This run uses the ASAP7 PDK with modified .lib files. The gates' delay, capacitance and power values were changed, so the results differ from those of the original ASAP7. The other PDK files (.lef, .gds, wire RC) are unchanged.

**src/rtl/uart_rx_cfg_pkg.sv**
```systemverilog
// Shared types, limits and config helpers for the configurable UART receiver.
// Imported by the top-level FSM and the bit sampler.
package uart_rx_cfg_pkg;

    typedef logic [2:0] rx_state_t;

    localparam rx_state_t IDLE      = 3'd0;
    localparam rx_state_t START     = 3'd1;
    localparam rx_state_t DATA      = 3'd2;
    localparam rx_state_t PARITY    = 3'd3;
    localparam rx_state_t STOP      = 3'd4;
    localparam rx_state_t WAIT_IDLE = 3'd5;

    localparam logic [3:0]  DATA_LEN_MIN = 4'd5;
    localparam logic [15:0] PRESC_MIN    = 16'd6;

    // Odd ratios lose their LSB; anything below the floor uses the floor.
    function automatic logic [15:0] round_presc(input logic [15:0] p);
        if (p < PRESC_MIN) begin
            return PRESC_MIN;
        end
        return {p[15:1], 1'b0};
    endfunction

    function automatic logic [3:0] clamp_len(
        input logic [3:0] len,
        input logic [3:0] max_len
    );
        if (len < DATA_LEN_MIN) begin
            return DATA_LEN_MIN;
        end
        if (len > max_len) begin
            return max_len;
        end
        return len;
    endfunction

endpackage

```
**src/rtl/uart_rx_sampler.sv**
```systemverilog
// Bit-period timing for the UART receiver: edge counter, bit counter and
// a 3-tap majority vote around the middle of each bit.
module uart_rx_sampler
    import uart_rx_cfg_pkg::*;
#(
    parameter int PRESC_W = 6
) (
    input  logic               clk,
    input  logic               rst_n,
    input  logic               en,
    input  logic               clr,
    input  logic [PRESC_W-1:0] presc,
    input  logic               rx_s,
    output logic [3:0]         bit_cnt,
    output logic               wrap,
    output logic               sample_valid,
    output logic               sample_bit
);

    logic [PRESC_W-1:0] edge_cnt;
    logic [PRESC_W-1:0] half;
    logic [2:0]         taps;

    assign half = presc >> 1;
    assign wrap = en && (edge_cnt == presc - PRESC_W'(1));

    assign sample_valid = en && (edge_cnt == half + PRESC_W'(2));
    assign sample_bit   = (taps[0] & taps[1]) |
                          (taps[0] & taps[2]) |
                          (taps[1] & taps[2]);

    always_ff @(posedge clk) begin
        if (!rst_n || clr) begin
            edge_cnt <= '0;
            bit_cnt  <= '0;
            taps     <= 3'b111;
        end else if (en) begin
            if (wrap) begin
                edge_cnt <= '0;
                bit_cnt  <= bit_cnt + 4'd1;
            end else begin
                edge_cnt <= edge_cnt + PRESC_W'(1);
            end
            if (edge_cnt == half - PRESC_W'(1)) begin
                taps[0] <= rx_s;
            end
            if (edge_cnt == half) begin
                taps[1] <= rx_s;
            end
            if (edge_cnt == half + PRESC_W'(1)) begin
                taps[2] <= rx_s;
            end
        end
    end

endmodule

```
**src/rtl/uart_rx_cfg.sv**
```systemverilog
// Runtime-configurable UART receiver: 5..DATA_W_MAX data bits, optional
// parity, 1 or 2 stop bits, break detection and split error pulses.
module uart_rx_cfg
    import uart_rx_cfg_pkg::*;
#(
    parameter int DATA_W_MAX = 9,
    parameter int PRESC_W    = 6
) (
    input  logic                  CLK,
    input  logic                  RST,
    input  logic                  RX_IN,
    input  logic [PRESC_W-1:0]    Prescale,
    input  logic [3:0]            DATA_LEN,
    input  logic                  PAR_EN,
    input  logic                  PAR_TYP,
    input  logic                  STOP2,
    output logic [DATA_W_MAX-1:0] P_DATA,
    output logic                  data_valid,
    output logic                  par_err,
    output logic                  stp_err,
    output logic                  brk_det,
    output logic                  busy
);

    localparam logic [3:0] LEN_MAX = 4'(DATA_W_MAX);

    logic sync1;
    logic rx_s;

    rx_state_t state;

    logic [PRESC_W-1:0]    presc_l;
    logic [3:0]            len_l;
    logic                  par_l;
    logic                  typ_l;
    logic                  stop2_l;

    logic [DATA_W_MAX-1:0] shreg;
    logic                  par_bit;
    logic                  par_bad;
    logic                  stp_acc;

    logic [3:0] bit_cnt;
    logic [3:0] last_idx;
    logic       wrap;
    logic       sample_valid;
    logic       sample_bit;
    logic       start_det;
    logic       smp_en;
    logic       stop_bad;
    logic       is_break;

    always_ff @(posedge CLK) begin
        if (!RST) begin
            sync1 <= 1'b1;
            rx_s  <= 1'b1;
        end else begin
            sync1 <= RX_IN;
            rx_s  <= sync1;
        end
    end

    assign busy      = (state != IDLE);
    assign start_det = (state == IDLE) && !rx_s;
    assign smp_en    = (state == START) || (state == DATA) ||
                       (state == PARITY) || (state == STOP);

    // Bit index of the final stop bit: start is index 0, data from 1.
    assign last_idx = 4'd1 + len_l + {3'b000, par_l} + {3'b000, stop2_l};

    assign stop_bad = stp_acc | ~sample_bit;
    assign is_break = ~sample_bit && (shreg == '0) && !(par_l && par_bit);

    uart_rx_sampler #(
        .PRESC_W (PRESC_W)
    ) u_sampler (
        .clk          (CLK),
        .rst_n        (RST),
        .en           (smp_en),
        .clr          (start_det),
        .presc        (presc_l),
        .rx_s         (rx_s),
        .bit_cnt      (bit_cnt),
        .wrap         (wrap),
        .sample_valid (sample_valid),
        .sample_bit   (sample_bit)
    );

    always_ff @(posedge CLK) begin
        if (!RST) begin
            state      <= IDLE;
            presc_l    <= PRESC_W'(PRESC_MIN);
            len_l      <= DATA_LEN_MIN;
            par_l      <= 1'b0;
            typ_l      <= 1'b0;
            stop2_l    <= 1'b0;
            shreg      <= '0;
            par_bit    <= 1'b0;
            par_bad    <= 1'b0;
            stp_acc    <= 1'b0;
            P_DATA     <= '0;
            data_valid <= 1'b0;
            par_err    <= 1'b0;
            stp_err    <= 1'b0;
            brk_det    <= 1'b0;
        end else begin
            data_valid <= 1'b0;
            par_err    <= 1'b0;
            stp_err    <= 1'b0;
            brk_det    <= 1'b0;
            case (state)
                IDLE: begin
                    if (!rx_s) begin
                        state   <= START;
                        presc_l <= PRESC_W'(round_presc(16'(Prescale)));
                        len_l   <= clamp_len(DATA_LEN, LEN_MAX);
                        par_l   <= PAR_EN;
                        typ_l   <= PAR_TYP;
                        stop2_l <= STOP2;
                        shreg   <= '0;
                        par_bit <= 1'b0;
                        par_bad <= 1'b0;
                        stp_acc <= 1'b0;
                    end
                end
                START: begin
                    if (sample_valid && sample_bit) begin
                        state <= IDLE;
                    end else if (wrap) begin
                        state <= DATA;
                    end
                end
                DATA: begin
                    if (sample_valid) begin
                        shreg[bit_cnt - 4'd1] <= sample_bit;
                    end
                    if (wrap && (bit_cnt == len_l)) begin
                        state <= par_l ? PARITY : STOP;
                    end
                end
                PARITY: begin
                    if (sample_valid) begin
                        par_bit <= sample_bit;
                        par_bad <= sample_bit != ((^shreg) ^ typ_l);
                    end
                    if (wrap) begin
                        state <= STOP;
                    end
                end
                STOP: begin
                    if (sample_valid) begin
                        if (bit_cnt == last_idx) begin
                            if (is_break) begin
                                brk_det <= 1'b1;
                            end else if (par_bad || stop_bad) begin
                                par_err <= par_bad;
                                stp_err <= stop_bad;
                            end else begin
                                data_valid <= 1'b1;
                                P_DATA     <= shreg;
                            end
                            state <= stop_bad ? WAIT_IDLE : IDLE;
                        end else begin
                            stp_acc <= stp_acc | ~sample_bit;
                        end
                    end
                end
                WAIT_IDLE: begin
                    if (rx_s) begin
                        state <= IDLE;
                    end
                end
                default: begin
                    state <= IDLE;
                end
            endcase
        end
    end

endmodule
```
**config.mk**
```make
export PLATFORM = asap7
export DESIGN_NAME = uart_rx_cfg
export DESIGN_NICKNAME = d
export VERILOG_FILES = /design/src/rtl/uart_rx_cfg_pkg.sv /design/src/rtl/uart_rx_sampler.sv /design/src/rtl/uart_rx_cfg.sv
export SDC_FILE = /design/constraint.sdc
export NUM_CORES = 1
export LEC_CHECK = 0
export BUFFER_PORTS_ARGS = -buffer_cell BUFx2_ASAP7_75t_R
export CORE_MARGIN = 0.5
export CORE_UTILIZATION = 30
export CORNER = TC
export CTS_BUF_LIST = BUFx16f_ASAP7_75t_R
export CTS_CLUSTER_DIAMETER = 5
export DETAILED_ROUTE_END_ITERATION = 12
export PLACE_DENSITY = 0.51
export SYNTH_ARGS = -nofsm -noshare
export SYNTH_HDL_FRONTEND = slang
export SYNTH_SLANG_ARGS = --single-unit
export TC_NLDM_LIB_FILES = /design/modified/asap7sc7p5t_AO_RVT_TT_nldm_211120.lib /design/modified/asap7sc7p5t_INVBUF_RVT_TT_nldm_220122.lib /design/modified/asap7sc7p5t_OA_RVT_TT_nldm_211120.lib /design/modified/asap7sc7p5t_SIMPLE_RVT_TT_nldm_211120.lib /design/modified/asap7sc7p5t_SEQ_RVT_TT_nldm_220123.lib
```
**constraint.sdc**
```tcl
# times in ps, capacitances in fF
create_clock -name CLK -period 935 [get_ports CLK]
set_input_delay 93.5 -clock CLK [delete_from_list [all_inputs] [get_ports CLK]]
set_output_delay 93.5 -clock CLK [all_outputs]
set_load 10 [all_outputs]
```
**asap7_excerpts/config.mk**
```make
# Some lines of asap7/config.mk
# A value set with ?= is a default, which the design's own settings replace.
export DONT_USE_CELLS          = *x1p*_ASAP7* *xp*_ASAP7*
export DONT_USE_CELLS          += SDF* ICG*
export IO_PLACER_H             ?= M4
export IO_PLACER_V             ?= M5
export PLACE_DENSITY ?= 0.60
export MIN_ROUTING_LAYER       ?= M2
export MIN_CLK_ROUTING_LAYER   ?= M4
export MAX_ROUTING_LAYER       ?= M7
```
**asap7_excerpts/tech.lef**
```lef
# Some lines of asap7/lef/asap7_tech_1x_201209.lef
LAYER M2
  TYPE ROUTING ;
  DIRECTION HORIZONTAL ;
  WIDTH 0.018 ;
  PITCH 0.045 0.036 ;
END M2
LAYER M3
  TYPE ROUTING ;
  DIRECTION VERTICAL ;
  PITCH 0.036 ;
  WIDTH 0.018 ;
END M3
LAYER M4
  TYPE ROUTING ;
  DIRECTION HORIZONTAL ;
  PITCH 0.048 ;
  WIDTH 0.024 ;
END M4
LAYER M5
  TYPE ROUTING ;
  DIRECTION VERTICAL ;
  PITCH 0.048 ;
  WIDTH 0.024 ;
END M5
LAYER M6
  TYPE ROUTING ;
  DIRECTION HORIZONTAL ;
  PITCH 0.064 ;
  WIDTH 0.032 ;
END M6
LAYER M7
  TYPE ROUTING ;
  DIRECTION VERTICAL ;
  PITCH 0.064 ;
  WIDTH 0.032 ;
  TYPE ROUTING ;
  DIRECTION VERTICAL ;
END M7
# Some lines of asap7/lef/asap7sc7p5t_28_R_1x_220121a.lef
SITE asap7sc7p5t
  CLASS CORE ;
  SIZE 0.054 BY 0.270 ;
END asap7sc7p5t
```
**asap7_excerpts/setRC.tcl**
```tcl
# Some lines of asap7/setRC.tcl
# Resistance in kohm and capacitance in fF, per um of wire. Final timing uses extracted values instead.
set_layer_rc -layer M2 -resistance 4.62311E-02 -capacitance 1.84542E-01
set_layer_rc -layer M3 -resistance 3.63251E-02 -capacitance 1.53955E-01
set_layer_rc -layer M4 -resistance 2.03083E-02 -capacitance 1.89434E-01
set_layer_rc -layer M5 -resistance 1.93005E-02 -capacitance 1.71593E-01
set_layer_rc -layer M6 -resistance 1.18619E-02 -capacitance 1.76146E-01
set_layer_rc -layer M7 -resistance 1.25311E-02 -capacitance 1.47030E-01
set_wire_rc -signal -resistance 3.23151E-02 -capacitance 1.73323E-01
set_wire_rc -clock -resistance 5.13971E-02 -capacitance 1.44549E-01
```
**asap7_excerpts/modified/cells.lib**
```liberty
/* Modified .lib (not the original ASAP7 values) */
/* An excerpt, not the whole library; the values are the modified ones that the flow read. It holds,
   for a selection of cell families, the type with the most instances after synthesis of run 1. It
   also covers part of the worst setup path after synthesis of run 1. Some of that path's arcs have
   their delay table, with only the index points near the path's slews and loads. Of an arc's
   conditions, only those that set its delay on the path are kept. Further tables are examples, with
   their first few index points only. Units and nominal conditions, the same in each file, are given
   once. Everything else is left out. */
/* /design/modified/asap7sc7p5t_AO_RVT_TT_nldm_211120.lib (modified) */
library (asap7sc7p5t_AO_RVT_TT_nldm_211120) {
  delay_model : table_lookup;
  capacitive_load_unit (1,ff);
  leakage_power_unit : "1pW";
  time_unit : "1ps";
  voltage_unit : "1V";
  input_threshold_pct_fall : 50;
  input_threshold_pct_rise : 50;
  nom_voltage : 0.7;
  output_threshold_pct_fall : 50;
  output_threshold_pct_rise : 50;
  slew_lower_threshold_pct_fall : 10;
  slew_lower_threshold_pct_rise : 10;
  slew_upper_threshold_pct_fall : 90;
  slew_upper_threshold_pct_rise : 90;
  lu_table_template (delay_template_7x7_x1) {
    variable_1 : input_net_transition;
    variable_2 : total_output_net_capacitance;
  }
  cell (AO21x1_ASAP7_75t_R) {
    area : 0.08748;
    leakage_power () {
      value : 121.333;
    }
    pin (Y) {
      direction : output;
      function : "(A1 * A2) + (B)";
      max_capacitance : 46.08;
      timing () {
        related_pin : "A1";
        timing_sense : positive_unate;
        timing_type : combinational;
        cell_rise (delay_template_7x7_x1) {
          index_1 ("5, 10");
          index_2 ("0.72, 1.44, 2.88");
          values ( \
            "18.8479, 22.5473, 29.2694", \
            "20.1003, 23.7979, 30.5138" \
          );
        }
      }
    }
    pin (A1) {
      direction : input;
      capacitance : 0.628308;
    }
    pin (A2) {
      direction : input;
      capacitance : 0.644123;
    }
    pin (B) {
      direction : input;
      capacitance : 0.644933;
    }
  }
}
/* /design/modified/asap7sc7p5t_INVBUF_RVT_TT_nldm_220122.lib (modified) */
library (asap7sc7p5t_INVBUF_RVT_TT_nldm_211120) {
  lu_table_template (delay_template_7x7_x1) {
    variable_1 : input_net_transition;
    variable_2 : total_output_net_capacitance;
  }
  cell (BUFx2_ASAP7_75t_R) {
    area : 0.0729;
    leakage_power () {
      value : 170.532;
    }
    pin (Y) {
      direction : output;
      function : "A";
      max_capacitance : 92.16;
    }
    pin (A) {
      direction : input;
      capacitance : 0.747991;
    }
  }
  cell (BUFx6f_ASAP7_75t_R) {
    area : 0.1458;
    pin (Y) {
      direction : output;
      function : "A";
      max_capacitance : 184.32;
      timing () {
        related_pin : "A";
        timing_sense : positive_unate;
        timing_type : combinational;
        cell_rise (delay_template_7x7_x1) {
          index_1 ("5, 10, 20, 40");
          index_2 ("11.52, 23.04");
          values ( \
            "25.2082, 34.586", \
            "27.2521, 36.6291", \
            "31.1203, 40.4889", \
            "37.1443, 46.5597" \
          );
        }
      }
    }
    pin (A) {
      direction : input;
      capacitance : 1.68402;
    }
  }
  cell (INVx1_ASAP7_75t_R) {
    area : 0.04374;
    leakage_power () {
      value : 67.018;
    }
    pin (Y) {
      direction : output;
      function : "!A";
      max_capacitance : 46.08;
      timing () {
        related_pin : "A";
        timing_sense : negative_unate;
        timing_type : combinational;
        cell_rise (delay_template_7x7_x1) {
          index_1 ("5, 10, 20");
          index_2 ("0.72, 1.44");
          values ( \
            "9.87722, 14.073", \
            "12.4401, 16.6107", \
            "16.5783, 21.8341" \
          );
        }
      }
    }
    pin (A) {
      direction : input;
      capacitance : 0.731515;
    }
  }
}
/* /design/modified/asap7sc7p5t_OA_RVT_TT_nldm_211120.lib (modified) */
library (asap7sc7p5t_OA_RVT_TT_nldm_211120) {
  lu_table_template (delay_template_7x7_x1) {
    variable_1 : input_net_transition;
    variable_2 : total_output_net_capacitance;
  }
  cell (OA211x2_ASAP7_75t_R) {
    area : 0.11664;
    leakage_power () {
      value : 264.605;
    }
    pin (Y) {
      direction : output;
      function : "(A1 * B * C) + (A2 * B * C)";
      max_capacitance : 92.16;
      timing () {
        related_pin : "B";
        timing_sense : positive_unate;
        timing_type : combinational;
        when : "(A1 * A2 * C)";
        cell_fall (delay_template_7x7_x1) {
          index_1 ("5, 10");
          index_2 ("1.44, 2.88");
          values ( \
            "37.5463, 41.836", \
            "39.4139, 43.7396" \
          );
        }
      }
    }
    pin (A1) {
      direction : input;
      capacitance : 0.619877;
    }
    pin (A2) {
      direction : input;
      capacitance : 0.656473;
    }
    pin (B) {
      direction : input;
      capacitance : 0.500141;
    }
    pin (C) {
      direction : input;
      capacitance : 0.513657;
    }
  }
}
/* /design/modified/asap7sc7p5t_SIMPLE_RVT_TT_nldm_211120.lib (modified) */
library (asap7sc7p5t_SIMPLE_RVT_TT_nldm_211120) {
  lu_table_template (delay_template_7x7_x1) {
    variable_1 : input_net_transition;
    variable_2 : total_output_net_capacitance;
  }
  power_lut_template (power_template_7x7_x1) {
    variable_1 : input_transition_time;
    variable_2 : total_output_net_capacitance;
  }
  cell (AND3x1_ASAP7_75t_R) {
    area : 0.08748;
    leakage_power () {
      value : 188.421;
    }
    pin (Y) {
      direction : output;
      function : "(A * B * C)";
      max_capacitance : 46.08;
    }
    pin (A) {
      direction : input;
      capacitance : 0.572062;
    }
    pin (B) {
      direction : input;
      capacitance : 0.536425;
    }
    pin (C) {
      direction : input;
      capacitance : 0.535721;
    }
  }
  cell (AND4x1_ASAP7_75t_R) {
    area : 0.10206;
    pin (Y) {
      direction : output;
      function : "(A * B * C * D)";
      max_capacitance : 46.08;
      timing () {
        related_pin : "B";
        timing_sense : positive_unate;
        timing_type : combinational;
        cell_rise (delay_template_7x7_x1) {
          index_1 ("10, 20, 40");
          index_2 ("1.44, 2.88, 5.76");
          values ( \
            "26.9077, 32.563, 42.532", \
            "28.6666, 34.3138, 44.2599", \
            "32.2617, 37.8166, 47.8306" \
          );
        }
      }
    }
    pin (A) {
      direction : input;
      capacitance : 0.576781;
    }
    pin (B) {
      direction : input;
      capacitance : 0.535945;
    }
    pin (C) {
      direction : input;
      capacitance : 0.532825;
    }
    pin (D) {
      direction : input;
      capacitance : 0.550746;
    }
  }
  cell (FAx1_ASAP7_75t_R) {
    area : 0.20412;
    leakage_power () {
      value : 222.798;
    }
    pin (CON) {
      direction : output;
      function : "(!A * !B) + (!A * !CI) + (!B * !CI)";
      max_capacitance : 46.08;
      timing () {
        related_pin : "CI";
        timing_sense : negative_unate;
        timing_type : combinational;
        when : "(A * !B)";
        cell_fall (delay_template_7x7_x1) {
          index_1 ("10, 20");
          index_2 ("1.44, 2.88");
          values ( \
            "20.4692, 29.0334", \
            "23.6631, 32.3239" \
          );
        }
      }
    }
    pin (SN) {
      direction : output;
      function : "(A * B * !CI) + (A * !B * CI) + (!A * B * CI) + (!A * !B * !CI)";
      max_capacitance : 46.08;
    }
    pin (A) {
      direction : input;
      capacitance : 2.44813;
    }
    pin (B) {
      direction : input;
      capacitance : 2.67559;
    }
    pin (CI) {
      direction : input;
      capacitance : 2.00258;
    }
  }
  cell (NAND2x1_ASAP7_75t_R) {
    area : 0.08748;
    leakage_power () {
      value : 96.7096;
    }
    pin (Y) {
      direction : output;
      function : "(!A) + (!B)";
      max_capacitance : 46.08;
      timing () {
        related_pin : "B";
        timing_sense : negative_unate;
        timing_type : combinational;
        cell_fall (delay_template_7x7_x1) {
          index_1 ("10, 20");
          index_2 ("0.72, 1.44, 2.88");
          values ( \
            "7.49223, 9.45254, 13.2613", \
            "9.39854, 12.0601, 16.326" \
          );
        }
      }
      internal_power () {
        related_pin : "B";
        rise_power (power_template_7x7_x1) {
          index_1 ("5, 10");
          index_2 ("0.72, 1.44, 2.88");
          values ( \
            "0.228796, 0.237897, 0.245269", \
            "0.219795, 0.226926, 0.235174" \
          );
        }
      }
    }
    pin (A) {
      direction : input;
      capacitance : 1.0595;
    }
    pin (B) {
      direction : input;
      capacitance : 1.05965;
    }
  }
  cell (NOR2x1_ASAP7_75t_R) {
    area : 0.08748;
    leakage_power () {
      value : 108.323;
    }
    pin (Y) {
      direction : output;
      function : "(!A * !B)";
      max_capacitance : 46.08;
      timing () {
        related_pin : "B";
        timing_sense : negative_unate;
        timing_type : combinational;
        cell_rise (delay_template_7x7_x1) {
          index_1 ("10, 20, 40");
          index_2 ("0.72, 1.44");
          values ( \
            "10.2963, 13.4932", \
            "13.0146, 16.7747", \
            "16.6161, 21.6387" \
          );
        }
      }
    }
    pin (A) {
      direction : input;
      capacitance : 1.06144;
    }
    pin (B) {
      direction : input;
      capacitance : 1.07821;
    }
  }
  cell (OR3x1_ASAP7_75t_R) {
    area : 0.08748;
    leakage_power () {
      value : 120.52;
    }
    pin (Y) {
      direction : output;
      function : "(A) + (B) + (C)";
      max_capacitance : 46.08;
      timing () {
        related_pin : "B";
        timing_sense : positive_unate;
        timing_type : combinational;
        cell_fall (delay_template_7x7_x1) {
          index_1 ("10, 20, 40");
          index_2 ("1.44, 2.88");
          values ( \
            "27.3328, 32.3799", \
            "29.3702, 34.4145", \
            "33.2156, 38.3013" \
          );
        }
      }
    }
    pin (A) {
      direction : input;
      capacitance : 0.579679;
    }
    pin (B) {
      direction : input;
      capacitance : 0.542001;
    }
    pin (C) {
      direction : input;
      capacitance : 0.542281;
    }
  }
  cell (XNOR2x2_ASAP7_75t_R) {
    area : 0.16038;
    leakage_power () {
      value : 484.901;
    }
    pin (Y) {
      direction : output;
      function : "(A * B) + (!A * !B)";
      max_capacitance : 92.16;
      internal_power () {
        related_pin : "B";
        when : "!A";
        rise_power (power_template_7x7_x1) {
          index_1 ("5, 10, 20");
          index_2 ("1.44, 2.88");
          values ( \
            "0.484794, 0.492554", \
            "0.480875, 0.488313", \
            "0.475103, 0.482541" \
          );
        }
      }
    }
    pin (A) {
      direction : input;
      capacitance : 1.29363;
    }
    pin (B) {
      direction : input;
      capacitance : 1.25066;
    }
  }
  cell (XOR2x2_ASAP7_75t_R) {
    area : 0.16038;
    pin (Y) {
      direction : output;
      function : "(A * !B) + (!A * B)";
      max_capacitance : 92.16;
      timing () {
        related_pin : "A";
        timing_sense : negative_unate;
        timing_type : combinational;
        when : "B";
        cell_rise (delay_template_7x7_x1) {
          index_1 ("10, 20, 40, 80");
          index_2 ("1.44, 2.88");
          values ( \
            "42.5856, 47.3798", \
            "46.6882, 51.4312", \
            "53.2167, 58.0071", \
            "62.6432, 67.4085" \
          );
        }
      }
    }
    pin (A) {
      direction : input;
      capacitance : 1.22471;
    }
    pin (B) {
      direction : input;
      capacitance : 1.2928;
    }
  }
}
/* /design/modified/asap7sc7p5t_SEQ_RVT_TT_nldm_220123.lib (modified) */
library (asap7sc7p5t_SEQ_RVT_TT_nldm_220123) {
  lu_table_template (delay_template_7x7) {
    variable_1 : input_net_transition;
    variable_2 : total_output_net_capacitance;
  }
  power_lut_template (passive_power_template_7x1) {
    variable_1 : input_transition_time;
  }
  cell (DFFHQNx1_ASAP7_75t_R) {
    area : 0.2916;
    leakage_power () {
      value : 243.521;
    }
    pin (QN) {
      direction : output;
      function : "IQN";
      max_capacitance : 46.08;
      timing () {
        related_pin : "CLK";
        timing_sense : non_unate;
        timing_type : rising_edge;
        cell_fall (delay_template_7x7) {
          index_1 ("5, 10, 20");
          index_2 ("1.44, 2.88, 5.76, 11.52");
          values ( \
            "42.0222, 48.9243, 59.2381, 76.3623", \
            "43.4642, 50.367, 60.6811, 77.8011", \
            "46.1807, 53.0821, 63.3988, 80.5248" \
          );
        }
      }
    }
    pin (CLK) {
      direction : input;
      capacitance : 0.674125;
      internal_power () {
        when : "(!D * !QN)";
        fall_power (passive_power_template_7x1) {
          index_1 ("5, 10");
          values ( \
            "0.52793, 0.524773" \
          );
        }
      }
    }
    pin (D) {
      direction : input;
      capacitance : 0.793527;
    }
    ff (IQN,IQNN) {
      clocked_on : "CLK";
      next_state : "!D";
    }
  }
}
```
The following results are with the modified .lib, not the original.
* Yosys cells after proc, flatten, opt, wreduce, memory -nomap -nowiden *
Cells that the tools add are included.

operators by class
  add/sub/neg operators = 10
  $lt $le $gt $ge = 5
  eq/ne operators = 23
  muxes and demuxes = 47
  bitwise operators = 15
  reduce and logical (&&, ||, !) cells = 37

operators with widths
  operator                                                         count
  3-bit 2-to-1 mux                                                 10
  6-bit == test                                                    4
  1-bit 2-to-1 mux                                                 21
  6-bit 2-to-1 mux                                                 3
  9-bit 2-to-1 mux                                                 2
  3-bit case mux with 6 select lines                               1
  9-bit case mux with 2 select lines                               1
  4-bit 2-to-1 mux                                                 4
  2-bit != test, second input constant                             7
  2-bit AND reduction                                              5
  9-bit bitwise mux                                                1
  1-bit logical AND                                                9
  9-bit zero test                                                  1
  9-bit parity                                                     1
  4-bit by 1-bit adder with 4-bit output                           2
  4-bit == test                                                    2
  1-bit inverter                                                   8
  4-bit AND reduction                                              2
  7-bit AND reduction                                              1
  5-bit by 1-bit adder with 6-bit output, second input constant    1
  5-bit by 2-bit adder with 6-bit output, second input constant    1
  6-bit by 1-bit adder with 6-bit output, second input constant    1
  3-bit by 2-bit == test with 1-bit output, second input constant  2
  3-bit == test, second input constant                             2
  other kinds (29)                                                 45

word-level totals
  bits in registers = 56
  output and inout port bits = 14

* Depth between registers and ports, before layout *
Gate-level depths: netlist of run 1.

  depth after elaboration = 11
  gate-level depth with buffers = 12

* By module *
Synthesis of run 1 repeated with hierarchy kept, for this count alone.

unflattened totals
  cell total of the unflattened synthesis = 430
  area total of the unflattened synthesis = 53.027 um^2

modules (own cells, without submodules)
  module           instances  cells an instance  area an instance (um^2)  seq. area each (um^2)
  uart_rx_cfg      1          286                35.356                   12.247
  uart_rx_sampler  1          144                17.671                   3.791

* Worst setup path after synthesis of run 1 *
Ideal clock, no wire load.

  path type = flip-flop to flip-flop
  start = register len_l[0]
  end = register P_DATA[3]
  library setup time = 6.1 ps
  data arrival time = 414.1 ps
  required time = 928.9 ps
  slack = 514.8 ps
  cell stages (with the launch flop) = 12
  path buffers = 2
  clock period less this slack = 420.2 ps
  cells stage by stage = DFFHQNx1 > XOR2x2 > OR2x2 > FAx1 > XNOR2x2 > OR3x1 > NOR2x1 > AND4x1 > BUFx6f > BUFx12f > NAND2x1 > OA211x2

on the way
  word-level cells in the longest chain between the ends = 5

ends and longest elaborated chain
  what                                                  line                text
  start: declaration                                    uart_rx_cfg.sv:33   logic [3:0] len_l;
  start signal: assignment                              uart_rx_cfg.sv:116  len_l <= clamp_len(DATA_LEN, LEN_MAX);
  1-bit by 4-bit adder with 4-bit output                uart_rx_cfg.sv:69   assign last_idx = 4'd1 + len_l + {3'b000, par_l} + {3'b000, stop2_l};
  4-bit by 1-bit adder with 4-bit output (2 in series)  uart_rx_cfg.sv:69
  4-bit == test                                         uart_rx_cfg.sv:152  if (bit_cnt == last_idx) begin
  5-bit AND reduction (no line)                         --
  end signal: assignment                                uart_rx_cfg.sv:160  P_DATA <= shreg;
  end: declaration                                      uart_rx_cfg.sv:17   output logic [DATA_W_MAX-1:0] P_DATA,

No other way between the ends.
A chain may end at the register's enable or synchronous reset.

* Worst setup path in the final report of run 1 *
  start = register len_l[0]
  end = register P_DATA[6]

Same word-level chain as after synthesis.

* Use of the excerpt's cells after synthesis of run 1 *
cells by type
  library cell                   count  area of all instances (um^2)
  INVx1                          56     2.449
  DFFHQNx1                       55     16.038
  NAND2x1                        42     3.674
  XNOR2x2                        29     4.651
  AO21x1                         28     2.449
  OR3x1                          28     2.449
  OA211x2                        25     2.916
  AND3x1                         25     2.187
  NOR2x1                         13     1.137
  BUFx2                          12     0.875
  XOR2x2                         9      1.443
  AND4x1                         8      0.816
  BUFx6f                         2      0.292
  FAx1                           1      0.204
  types not in the excerpt (23)  91     10.381
  total                          424    51.963

* Cell delays on the worst setup path before layout of run 1 *
Ideal clock, no wire load.

start of the path
  path type = flip-flop to flip-flop
  clock arrival at the launching flip-flop = 0.0 ps

arcs
  library cell  arc        transitions   input slew (ps)  load capacitance (fF)  cell delay (ps)
  DFFHQNx1      CLK -> QN  rise -> fall  0.0              4.00                   51.5
  XOR2x2        A -> Y     fall -> rise  34.9             1.80                   52.7
  OR2x2         B -> Y     rise -> rise  18.3             2.00                   20.1
  FAx1          CI -> CON  rise -> fall  12.4             2.81                   29.4
  FAx1          CON -> SN  fall -> rise  51.5             1.25                   28.9
  XNOR2x2       B -> Y     rise -> fall  52.9             0.54                   52.6
  OR3x1         B -> Y     fall -> fall  11.6             2.83                   32.5
  NOR2x1        B -> Y     fall -> rise  21.9             1.07                   15.3
  AND4x1        B -> Y     rise -> rise  18.4             1.68                   29.3
  BUFx6f        A -> Y     rise -> rise  19.8             11.74                  31.2
  BUFx12f       A -> Y     rise -> rise  25.4             6.96                   26.0
  NAND2x1       B -> Y     rise -> fall  12.7             0.49                   7.3
  OA211x2       B -> Y     fall -> fall  9.3              0.79                   37.2

end of the path
  data arrival time = 414.1 ps
  required time = 928.9 ps
  slack = 514.8 ps

The following results are with the modified .lib, not the original.
==> results of run 1 <==
-- sequential cells by signal (all words and copies together) (netlist names) --
register and count:
P_DATA 9, brk_det 1, data_valid 1, len_l 4, par_bad 1, par_bit 1
par_err 1, par_l 1, presc_l 5, rx_s 1, shreg 9, state 3
stop2_l 1, stp_acc 1, stp_err 1, sync1 1, typ_l 1, u_sampler.bit_cnt 4
u_sampler.edge_cnt 6, u_sampler.taps 3
-- cell usage after synthesis (all sizes together) (2+ instances only) --
cell     n
DFFHQN  55
AND4    10
NOR3     2
XOR2     9
AND2    21
OA21     8
OA222    2
BUF     19
NOR2    13
AND5     3
NAND2   42
AOI211   2
AO21    28
OR2     11
INV     57
AOI21    3
OA211   25
XNOR2   31
NAND3    3
OR4      3
AND3    25
OAI21    4
OR3     28
AO32    16
-- critical path, stage by stage, from the launching register on --
cell and delay, ps:
DFFHQNx1 58, XOR2x2 54, OR2x2 21, FAx1 62, XNOR2x2 54, OR3x1 35, NOR2x1 17, AND4x1 79
NAND2x1 17, OA211x2 43
-- worst min path at each step --
stage / startpoint / endpoint / slack, ps
2_1_floorplan: sync1 / rx_s / 39
5_1_grt: sync1 / rx_s / 41
4_1_cts: sync1 / rx_s / 40
3_3_place_gp: sync1 / rx_s / 40
6_report: sync1 / rx_s / 40
3_5_place_dp: sync1 / rx_s / 40
-- stage by stage --
stage / hold WS, ps / area [sq um] / setup WS, ps / util [%]
after floorplan: 39.2 / 52.0 / 515 / -
after global placement: 39.7 / 55.0 / 489 / 32.5
after detailed placement: 39.6 / 55.0 / 484 / 32.5
after CTS: 39.7 / 57.2 / 482 / 33.8
after global routing: 41.2 / 57.2 / 466 / 33.8
final: 39.7 / 57.2 / 482 / 33.8
-- cell families after synthesis --
logic type      count (synthesis)
fa+ha+maj                       1
flops                          55
compound gates                 90
xor+xnor                       40
buf+inv                        76
simple gates                  162
-- per-layer routing --
metal / routed length, um / share of wire [%] / global-route usage [%]
M3: 461 / 47 / 12.2
M7: 0 / 0 / 0
M4: 55 / 5.6 / 1.82
M6: 0 / 0 / 0
M5: 14 / 1.4 / 1.45
M2: 450 / 46 / 15.0
-- area by class of cell --
| cell class | count | area, sq um | area share, % |
|---|---|---|---|
| Clock buffer | 5 | 1.60 | 2.80 |
| Inverter | 57 | 2.51 | 4.38 |
| Multi-Input combinational cell | 293 | 31.6 | 55.3 |
| Tap cell | 96 | 2.80 | 4.89 |
| Timing Repair Buffer | 28 | 2.04 | 3.57 |
| Clock inverter | 3 | 0.569 | 0.994 |
| Sequential cell | 55 | 16.0 | 28.0 |
-- power breakdown --
part	total (mW)	switching [mW]	leakage (nW)	internal, mW
combinational	0.0781	0.0409	61.9	0.0371
clock	0.0901	0.0400	3.91	0.0501
sequential	0.0792	0.00916	12.8	0.0701
==> flow_metrics.env, run 1 <==
export IMPL_status="finished clean"
export IMPL_cts_resized=0
export IMPL_grt_pass1_vias=3228
export IMPL_rsz0062_at_grt="no"
export IMPL_fin_nets=457
export IMPL_dieWidth_um=14.2
export IMPL_crit_path_start_kind="register"
export IMPL_cts_hold_buf=0
export IMPL_slew_headroom_pct=40.1
export IMPL_place_congestion=0.549
export IMPL_ys_warn_count=1
export IMPL_avgSynthCellArea_sq_um=0.123
export IMPL_ir_worst_vdd_mv=1.30
export IMPL_fill_cells=815
export IMPL_required_ps=984
export IMPL_r2r_start="len_l[0]"
export IMPL_synth_top_area_cell="DFFHQNx1"
export IMPL_synth_area_leaders="DFFHQNx1, XNOR2x2, NAND2x1"
export IMPL_reg2reg_slack_ps=482
export IMPL_grt_overflow_total=0
export IMPL_htree_num_levels=2
export IMPL_insertion_delay_ps=56
export IMPL_reg2reg_to="P_DATA[6]"
export IMPL_cts_root_buffer="BUFx16f"
export IMPL_numCtsBuffers=5
export IMPL_synth_flop_cell="DFFHQNx1"
export IMPL_dp_cells=529
export IMPL_cp_arrival_ps=501
export IMPL_core_area_sq_um=169
export IMPL_mostFrequentLayoutCells="INVx1, DFFHQNx1, NAND2x1"
export IMPL_drt_iter0_markers=137
export IMPL_drc=0
export IMPL_tightest_slew_ps=192
export IMPL_synthAdderAreaFrac_pct=0.393
export IMPL_min_period_over_period_pct=48.4
export IMPL_clk_pin_slew_worst_paths_ps=22
export IMPL_cp_endpoint="P_DATA[6]"
export IMPL_synth_cells=424
export IMPL_fin_cells=537
export IMPL_fmax_ghz=2.21
export IMPL_power_mw=0.247
export IMPL_ioPinCount=30
export IMPL_setup_viol=0
export IMPL_synth_simple_area_share_pct=29.0
export IMPL_area_growth_pct=10.1
export IMPL_finalSetupTns_ps=0
export IMPL_grt_pass1_wl_mm=1.58
export IMPL_routedWlPerCell_um=1.83
export IMPL_start_util_pct=30.7
export IMPL_routed_wl_um=981
export IMPL_leakage_nw=78.6
export IMPL_clock_skew_ps=5.36
export IMPL_drive_gt1_share_pct=33.6
export IMPL_dieArea_sq_um=201
export IMPL_cp_end_kind="register"
export IMPL_synth_top_area_share_pct=30.9
export IMPL_drt_first_pass_iters=4
export IMPL_grt_util_all_layers_pct=6.27
export IMPL_max_cap_viol_count=0
export IMPL_synth_comb_area_leader="simple AND/OR/NAND/NOR gates"
export IMPL_num_vias=3560
export IMPL_synthArstFlopShare_pct=0
export IMPL_cts_max_path_buffers=2
export IMPL_viasPerCell=6.63
export IMPL_seq_area_frac_synth_pct=30.9
export IMPL_synth_cell_types=37
export IMPL_synth_compound_area_share_pct=19.1
export IMPL_critPathKind="reg -> reg"
export IMPL_holdPathStages=1
export IMPL_num_antenna_cells=0
export IMPL_die_h_um=14.2
export IMPL_syn_num_nets=441
export IMPL_hold_path_class="reg -> reg"
export IMPL_final_hold_violation_count=0
export IMPL_portBuffers=28
export IMPL_drv_slew=0
export IMPL_clock_sinks=55
export IMPL_row_count=48
export IMPL_ys_ff_latch=55
export IMPL_grt_max_degree=44
export IMPL_hpwl_um=742
export IMPL_syn_cell_area_sq_um=52.0
export IMPL_cts_setup_buffers=0
export IMPL_path_max_fanout=18
export IMPL_powerDensity_nw_per_um2=4330
export IMPL_reg2regPathDepth=9
export IMPL_final_common_cell="INVx1"
export IMPL_fin_crit_ps=453
export IMPL_synth_xor_area_share_pct=12.4
export IMPL_drtAntennaViolNets=0
export IMPL_cts_tree="done"
export IMPL_critPathLaunch="len_l[0]"
Power figures use the tool's default switching activity.
==> inputs of run 2 (changes only) <==
- clock period: 935 -> 440 ps (I/O delays scaled with it)
The following results are with the modified .lib, not the original.
==> flow_metrics.env, run 2 (synthesis gave the netlist of run 1 again) <==
export IMPL_max_cap_viol_count=0
export IMPL_hpwl_um=741
export IMPL_htree_num_levels=2
export IMPL_final_common_cell="INVx1"
export IMPL_mostFrequentLayoutCells="INVx1, DFFHQNx1, NAND2x1"
export IMPL_grt_pass1_wl_mm=1.58
export IMPL_reg2reg_slack_ps=13
export IMPL_min_period_over_period_pct=96.9
export IMPL_power_mw=0.528
export IMPL_grt_util_all_layers_pct=6.32
export IMPL_dp_cells=532
export IMPL_routedWlPerCell_um=1.85
export IMPL_seqPwrFrac_pct=31.6
export IMPL_finalSetupTns_ps=0
export IMPL_place_congestion=0.547
export IMPL_slew_headroom_pct=40.4
export IMPL_drive_gt1_share_pct=34.2
export IMPL_clock_sinks=55
export IMPL_final_hold_violation_count=0
export IMPL_power_clock_fraction_pct=36.5
export IMPL_fill_cells=839
export IMPL_worst_hold_slack_ps=9.60
export IMPL_switchingPower_mw=0.194
export IMPL_cts_resized=0
export IMPL_die_h_um=14.2
export IMPL_cts_tree="done"
export IMPL_fin_crit_ps=427
export IMPL_drc=0
export IMPL_dieWidth_um=14.2
export IMPL_fin_area_sq_um=57.6
export IMPL_dieArea_sq_um=201
export IMPL_insertion_delay_ps=59
export IMPL_ioPinCount=30
export IMPL_cts_max_path_buffers=2
export IMPL_grt_pass1_vias=3209
export IMPL_tightest_slew_ps=191
export IMPL_drtAntennaViolNets=0
export IMPL_numCtsBuffers=5
export IMPL_switching_share_pct=36.6
export IMPL_viasPerCell=6.61
export IMPL_powerDensity_nw_per_um2=9170
export IMPL_cts_root_buffer="BUFx16f"
export IMPL_leakage_nw=79.8
export IMPL_reg2regPathDepth=10
export IMPL_fin_nets=461
export IMPL_grt_overflow_total=0
export IMPL_status="finished clean"
export IMPL_required_ps=489
export IMPL_fin_cells=541
export IMPL_cp_arrival_ps=476
export IMPL_clock_skew_ps=7.36
export IMPL_holdPathStages=2
export IMPL_drt_first_pass_iters=3
export IMPL_p_int_mw=0.335
export IMPL_area_growth_pct=10.9
export IMPL_hold_path_class="in -> reg"
export IMPL_num_antenna_cells=0
export IMPL_largestRegisters="P_DATA x9, shreg x9, u_sampler.edge_cnt x6"
export IMPL_post_dp_cell_area_sq_um=55.3
export IMPL_crit_path_start_kind="register"
export IMPL_rsz0062_at_grt="no"
export IMPL_fmax_ghz=2.34
export IMPL_path_max_fanout=18
export IMPL_routed_wl_mm=1.00
export IMPL_start_util_pct=30.7
export IMPL_grt_max_degree=44
export IMPL_clk_pin_slew_worst_paths_ps=26
export IMPL_ir_worst_vdd_mv=2.65
export IMPL_portBuffers=28
export IMPL_num_vias=3576
export IMPL_setup_viol=0
export IMPL_fin_util_pct=34.0
export IMPL_row_count=48
export IMPL_critPathKind="reg -> reg"
export IMPL_drt_iter0_markers=106
export IMPL_core_area_sq_um=169
export IMPL_pre_cts_ws_ps=21.0
export IMPL_drv_slew=0
export IMPL_worst_slack_ps=13.4
export IMPL_cp_end_kind="register"
export IMPL_pwr_share_comb_pct=32.0
run 2: changes by cell type in the layout (fill, tap and decap cells not counted):
| cell | previous run | this run |
|---|---|---|
| BUFx3 | 0 | 3 |
| BUFx6f | 0 | 1 |
run 2: layout make-up:
cell class	instances	area (sq um)	area share, %
Clock buffer	5	1.60	2.78
Clock inverter	3	0.569	0.987
Inverter	57	2.51	4.35
Multi-Input combinational cell	293	31.6	54.9
Sequential cell	55	16.0	27.8
Tap cell	96	2.80	4.86
Timing Repair Buffer	32	2.45	4.25
run 2: critical path, stage by stage, from the launching register on:
cell and delay, ps:
DFFHQNx1 58, XOR2x2 53, OR2x2 20, FAx1 63, XNOR2x2 53, OR3x1 34
NOR2x1 17, AND4x1 30, BUFx6f 34, NAND2x1 11, OA211x2 38
run 2: worst paths after layout:
check                               from   endpoint
worst max-delay path            len_l[0]  P_DATA[8]
worst min-delay path               RX_IN      sync1
worst max register to register  len_l[0]  P_DATA[8]
worst min register to register     sync1       rx_s
run 2: power by group through the flow:
stage | Combinational (mW) | Clock [mW] | Sequential, mW
after floorplan | 0.156 | 0 | 0.165
after global placement | 0.168 | 0 | 0.172
after detailed placement | 0.168 | 0 | 0.172
after CTS | 0.168 | 0.195 | 0.167
after global routing | 0.176 | 0.199 | 0.168
final | 0.169 | 0.193 | 0.167
run 2: routing by layer:
| metal | vias to the layer above | GRT usage (%) | wire length [um] |
|---|---|---|---|
| M1 | 1485 | - | - |
| M4 | 16 | 1.65 | 54 |
| M2 | 1950 | 15.4 | 463 |
| M5 | 0 | 1.74 | 19 |
| M3 | 125 | 12.0 | 463 |
| M7 | - | 0 | 0 |
| M6 | 0 | 0 | 0 |
run 2: timing repair:
| action | CTS | global route |
|---|---|---|
| setup buffers | 0 | 1 |
| endpoints found under the setup margin | 0 | 1 |
| hold buffers | 0 | 0 |
